### src/rtl/adder_vec_gen.sv
// Vector index counter; splits the index into registered {a, b, cin} operands.
module adder_vec_gen #(
  parameter int unsigned WIDTH = 1
) (
  input  logic               clk,
  input  logic               rst,
  input  logic               load,
  input  logic               advance,
  output logic [WIDTH-1:0]   dut_a,
  output logic [WIDTH-1:0]   dut_b,
  output logic               dut_cin,
  output logic [2*WIDTH:0]   vec_idx,
  output logic               last_vec
);

  logic [2*WIDTH:0] idx_q;

  // Index register: load returns to vector 0, advance steps to the next vector.
  always_ff @(posedge clk) begin
    if (rst || load) begin
      idx_q <= '0;
    end else if (advance) begin
      idx_q <= idx_q + 1'b1;
    end
  end

  // cin is the LSB, a occupies the MSBs.
  assign dut_a    = idx_q[2*WIDTH:WIDTH+1];
  assign dut_b    = idx_q[WIDTH:1];
  assign dut_cin  = idx_q[0];
  assign vec_idx  = idx_q;
  assign last_vec = &idx_q;

endmodule

### config.mk
export PLATFORM = ihp-sg13g2
export DESIGN_NAME = adder_vec_gen
export DESIGN_NICKNAME = d
export VERILOG_FILES = /design/src/rtl/adder_vec_gen.sv
export SDC_FILE = /design/constraint.sdc
export NUM_CORES = 1
export LEC_CHECK = 0
export ABC_AREA = 1
export BUFFER_PORTS_ARGS = -buffer_cell sg13g2_buf_2
export CAP_MARGIN = 20
export CORE_AREA = 20 20 83 86
export DETAILED_ROUTE_END_ITERATION = 16
export DIE_AREA = 0 0 103 106
export MAX_ROUTING_LAYER = Metal4
export SYNTH_ARGS = -nofsm -noshare
export SYNTH_HDL_FRONTEND = slang
export SYNTH_SLANG_ARGS = --single-unit
### constraint.sdc
create_clock -name clk -period 0.8 [get_ports clk]
set_input_delay 0.04 -clock clk [delete_from_list [all_inputs] [get_ports clk]]
set_output_delay 0.04 -clock clk [all_outputs]
set_load 0.02 [all_outputs]
Word level (Yosys, flattened, before mapping)
Cells that the tools add are included.

Bits in read-only memories: 0. Memories kept: 0. Latch bits: 0. Output and inout bits: 7. Word-level logic and storage cells: 4. Memory bits (writable): 0. Flip-flop bits (word level): 3.

Bitwise logic cells: 0. Mux-type cells: 0. Shift operators: 0. Eq/ne operators: 0. $mul: 0. Div/mod/pow operators: 0. Magnitude comparators: 0. Reductions and logical operators: 2. Add/subtract/negate cells: 1.

Operators by type and width (number): $add A3 B1 Y3 const B (1); $reduce_and A3 Y1 (1); $logic_or A1 B1 Y1 (1).

Logic depth before layout (Yosys ltp)
Depth in word-level cells: 1. Depth in mapped cells: 4. Mapped depth without buffers: 4.

Worst setup path after synthesis
Ideal clock, no wire load.

Path type: register -> register. Start: register idx_q[0], in the netlist vec_idx[0]. End: register idx_q[2], in the netlist vec_idx[2]. Setup time: 118 ps. Arrival time: 506 ps. Cell stages (with the launch flop): 5. Path slack: 176 ps. Path through: dfrbpq_1 -> nand2_2 -> nor2b_2 -> nand2_1 -> nor2b_1.

Word-level cells in the longest chain between the ends: 1.

RTL lines: start: declaration (RTL line 16) `logic [2*WIDTH:0] idx_q;`; start signal: assignment (RTL line 23) `idx_q <= idx_q + 1'b1;`; $add A3 B1 Y3 (RTL line 23).

No other way between the ends. A chain may end at the register's enable or synchronous reset.

Worst setup path in the final report
Start: register idx_q[0], in the netlist vec_idx[0]. End: output port last_vec.

Word-level cells in the longest chain between the ends: 1.

RTL lines: $reduce_and A3 Y1 (RTL line 32) `assign last_vec = &idx_q;`; end: declaration (RTL line 13) `output logic last_vec`.

No other way between the ends.

==> flow_summary_export.csv <==
group,metric,value,unit
status,outcome,"complete, no violations",
worst_setup_path,worstRegToRegCells,4,
power_and_ir_drop,p_leak,209,nW
cells_and_area,multi_input_area,116,um^2
cells_and_area,diodes,0,
placed_design,place_worst_setup_slack,0.173,ns
worst_setup_path,start_kind,"register",
worst_setup_path,worst_ep_required_time,0.76,ns
synth,ys_types,12,
sta,finalCritPeriodShare,82.7,%
clock_network,clockBufferDepth,2,
routing,vias_per_cell,4.17,
power_and_ir_drop,ir_worst_vdd,0.00263,V
placed_design,io_buffers,10,
floorplan,start_util,8.17,%
sta,skew,0.00240,ns
synth,ys_warn_count,1,
worst_setup_path,path_max_fanout,6,
synth,synth_top_area_share,47.6,%
sta,worst_slack,0.138,ns
power_and_ir_drop,p_per_area,847,nW/um^2
synth,synth_area,308,um^2
clock_network,cts.hold.buffers_added,0,
power_and_ir_drop,p_switching,0.0663,mW
synth,ys_seq_elements,3,
placed_design,gp_congestion,0.609,
worst_setup_path,cp-startpoint,"vec_idx[0]$_SDFFE_PP0P_",
sta,maxSlewHeadroom,95.1,%
worst_setup_path,path_depth,2,
power_and_ir_drop,switching_share,18.5,%
power_and_ir_drop,intPower,0.293,mW
cells_and_area,final_util,11.3,%
sta,fanout_violations,0,
sta,setup_tns,0,ns
worst_setup_path,crit_arrival,0.62,ns
synth,synth_cells,23,
cells_and_area,finalNetCount,41,
routing,first_pass_iters,2,
floorplan,rows,16,
floorplan,taps,0,
power_and_ir_drop,comb_power_share,6.0,%
floorplan,die_x,103,um
routing,drc,0,
clock_network,post-cts-setup-buffers,0,
sta,max_freq,1.51,GHz
global_route,antenna_found_initial,0,
synth,avgSynthCellArea,13.4,um^2
cells_and_area,largest_reg_flops,3,
floorplan,ios,11,
global_route,grt_pass1_vias,188,
clock_network,numCtsBuffers,3,
worst_setup_path,critPathTopFamily,"flip-flops",
clock_network,clock_latency,0.14,ns
placed_design,placed_cells,32,
floorplan,fp.dieH,106,um
worst_setup_path,r2r-end,"vec_idx[1]$_SDFFE_PP0P_",
sta,setup_viol,0,
synth,synthTopCellsByCount,"3 x buf_1, 3 x dfrbpq_1, 3 x inv_1, 3 x nand2_1, 3 x nor2_1",
sta,worst_slew_pin_slew,0.122,ns
worst_setup_path,end_kind,"output port",
worst_setup_path,slowest_delay,0.24,ns
sta,rsz0062_at_grt,"false",
clock_network,path_clk_slew,0.03,ns
sta,fin_crit,0.662,ns
worst_setup_path,critical_path.endpoint,"last_vec",
power_and_ir_drop,finalPower,0.360,mW
floorplan,core_area,3770,um^2
floorplan,dieArea,10900,um^2
cells_and_area,fillCellCount,297,
clock_network,cts.sinks,3,
synth,synth-main-ff-cell,"dfrbpq_1",
synth,synth_seq_area_share,47.6,%
global_route,grt_usage,1.68,%
worst_setup_path,r2r_setup_slack,0.18,ns
synth,synth_area_leader_cell,"dfrbpq_1",
routing,antenna_left,0,
worst_setup_path,rr_startpoint,"vec_idx[0]$_SDFFE_PP0P_",
worst_setup_path,crit_buf_inv,1,
power_and_ir_drop,clock_power_share,35.7,%
routing,drt-wirelength-per-cell,21.7,um
sta,slew_viol_final,0,
global_route,grt_max_degree,7,
clock_network,h-tree-depth,1,
worst_setup_path,critical_path_class,"reg -> out",
synth,synth.area.top_cells,"dfrbpq_1 48%, buf_1 7.1%, nand2_1 7.1%",
run,maxCapViolCount,0,
clock_network,cts_root_buf,"buf_2",
routing,vias,150,
cells_and_area,layout-drive-gt1-share,41.7,%
cells_and_area,regArea,147,um^2
sta,hold_viol_final,0,
cells_and_area,syn_to_final_growth,37.6,%
hold_path,hold_path.class,"in -> reg",
power_and_ir_drop,pwr-share-seq,58.3,%
clock_network,cts_resized,0,
worst_setup_path,worstPathCellList,"and3_1 > buf_2",
global_route,overflow,0,
global_route,grt_pass1_wl,1150,um
routing,routed_wl,782,um
clock_network,tritoncts,"built",
cells_and_area,instances_no_fill,36,
routing,drtIter0Drc,10,
worst_setup_path,slowest_stage,"dfrbpq_1",
[tightest hold or removal path, cell delays in order]
cell and delay [ns]:
buf_2 0.05, nor2_1 0.04, nand2_1 0.04, nor2b_1 0.03
[cell families (layout without fill, tap and decap cells)]
group | Yosys count | count (layout) | synth area share [%]
other | 1 | 3 | 2.35
flip-flops | 3 | 3 | 47.6
buffers and inverters | 6 | 17 | 12.4
AND/OR/NAND/NOR | 13 | 13 | 37.6
[per-layer routing]
metal / track usage [%] / wire length (um) / vias up
Metal1: - / - / 91
Metal2: 2.99 / 355 / 59
Metal3: 1.94 / 426 / 0
Metal4: 0 / 0 / 0
Metal5: - / 0 / -
[cell type report]
class | count | share of cell area [%]
flip-flops and latches | 3 | 34.6
multi-input cells | 13 | 27.4
repair buffers | 10 | 21.4
clock buffers | 3 | 6.41
tie cells | 3 | 5.13
inverters | 3 | 3.85
clock inverters | 1 | 1.28
[worst min-delay path by stage]
stage,startpoint,end,slack (ns),depth (start not counted)
after floorplan,load,vec_idx[2]$_SDFFE_PP0P_,0.16,3
after global placement,load,vec_idx[2]$_SDFFE_PP0P_,0.23,4
after detailed placement,load,vec_idx[2]$_SDFFE_PP0P_,0.24,4
after CTS,load,vec_idx[2]$_SDFFE_PP0P_,0.09,4
after global routing,rst,vec_idx[2]$_SDFFE_PP0P_,0.09,4
final,load,vec_idx[2]$_SDFFE_PP0P_,0.09,4
[cell usage in the layout, fill, tap and decap left out, drive strengths merged]
cell,Yosys,layout
nand3,1,1
buf,3,13
and3,1,1
dfrbpq,3,3
tiehi,1,3
nor2,3,3
nand2,4,4
inv,3,4
nor2b,2,2
nor3,2,2
[stage by stage]
stage	instance area, um^2	hold slack [ns]
final	425	0.0901
after global routing	425	0.0893
after CTS	425	0.0898
after detailed placement	392	0.237
after global placement	392	0.231
after floorplan	323	0.161
[power groups by stage]
stage / clock, mW / sequential, mW / combinational, mW
after CTS: 0.132 / 0.210 / 0.0217
final: 0.128 / 0.210 / 0.0215
after global routing: 0.149 / 0.210 / 0.0239
after global placement: 0 / 0.212 / 0.0214
after floorplan: 0 / 0.213 / 0.00993
after detailed placement: 0 / 0.212 / 0.0217
Note: power is estimated with default switching activity, not from simulation.
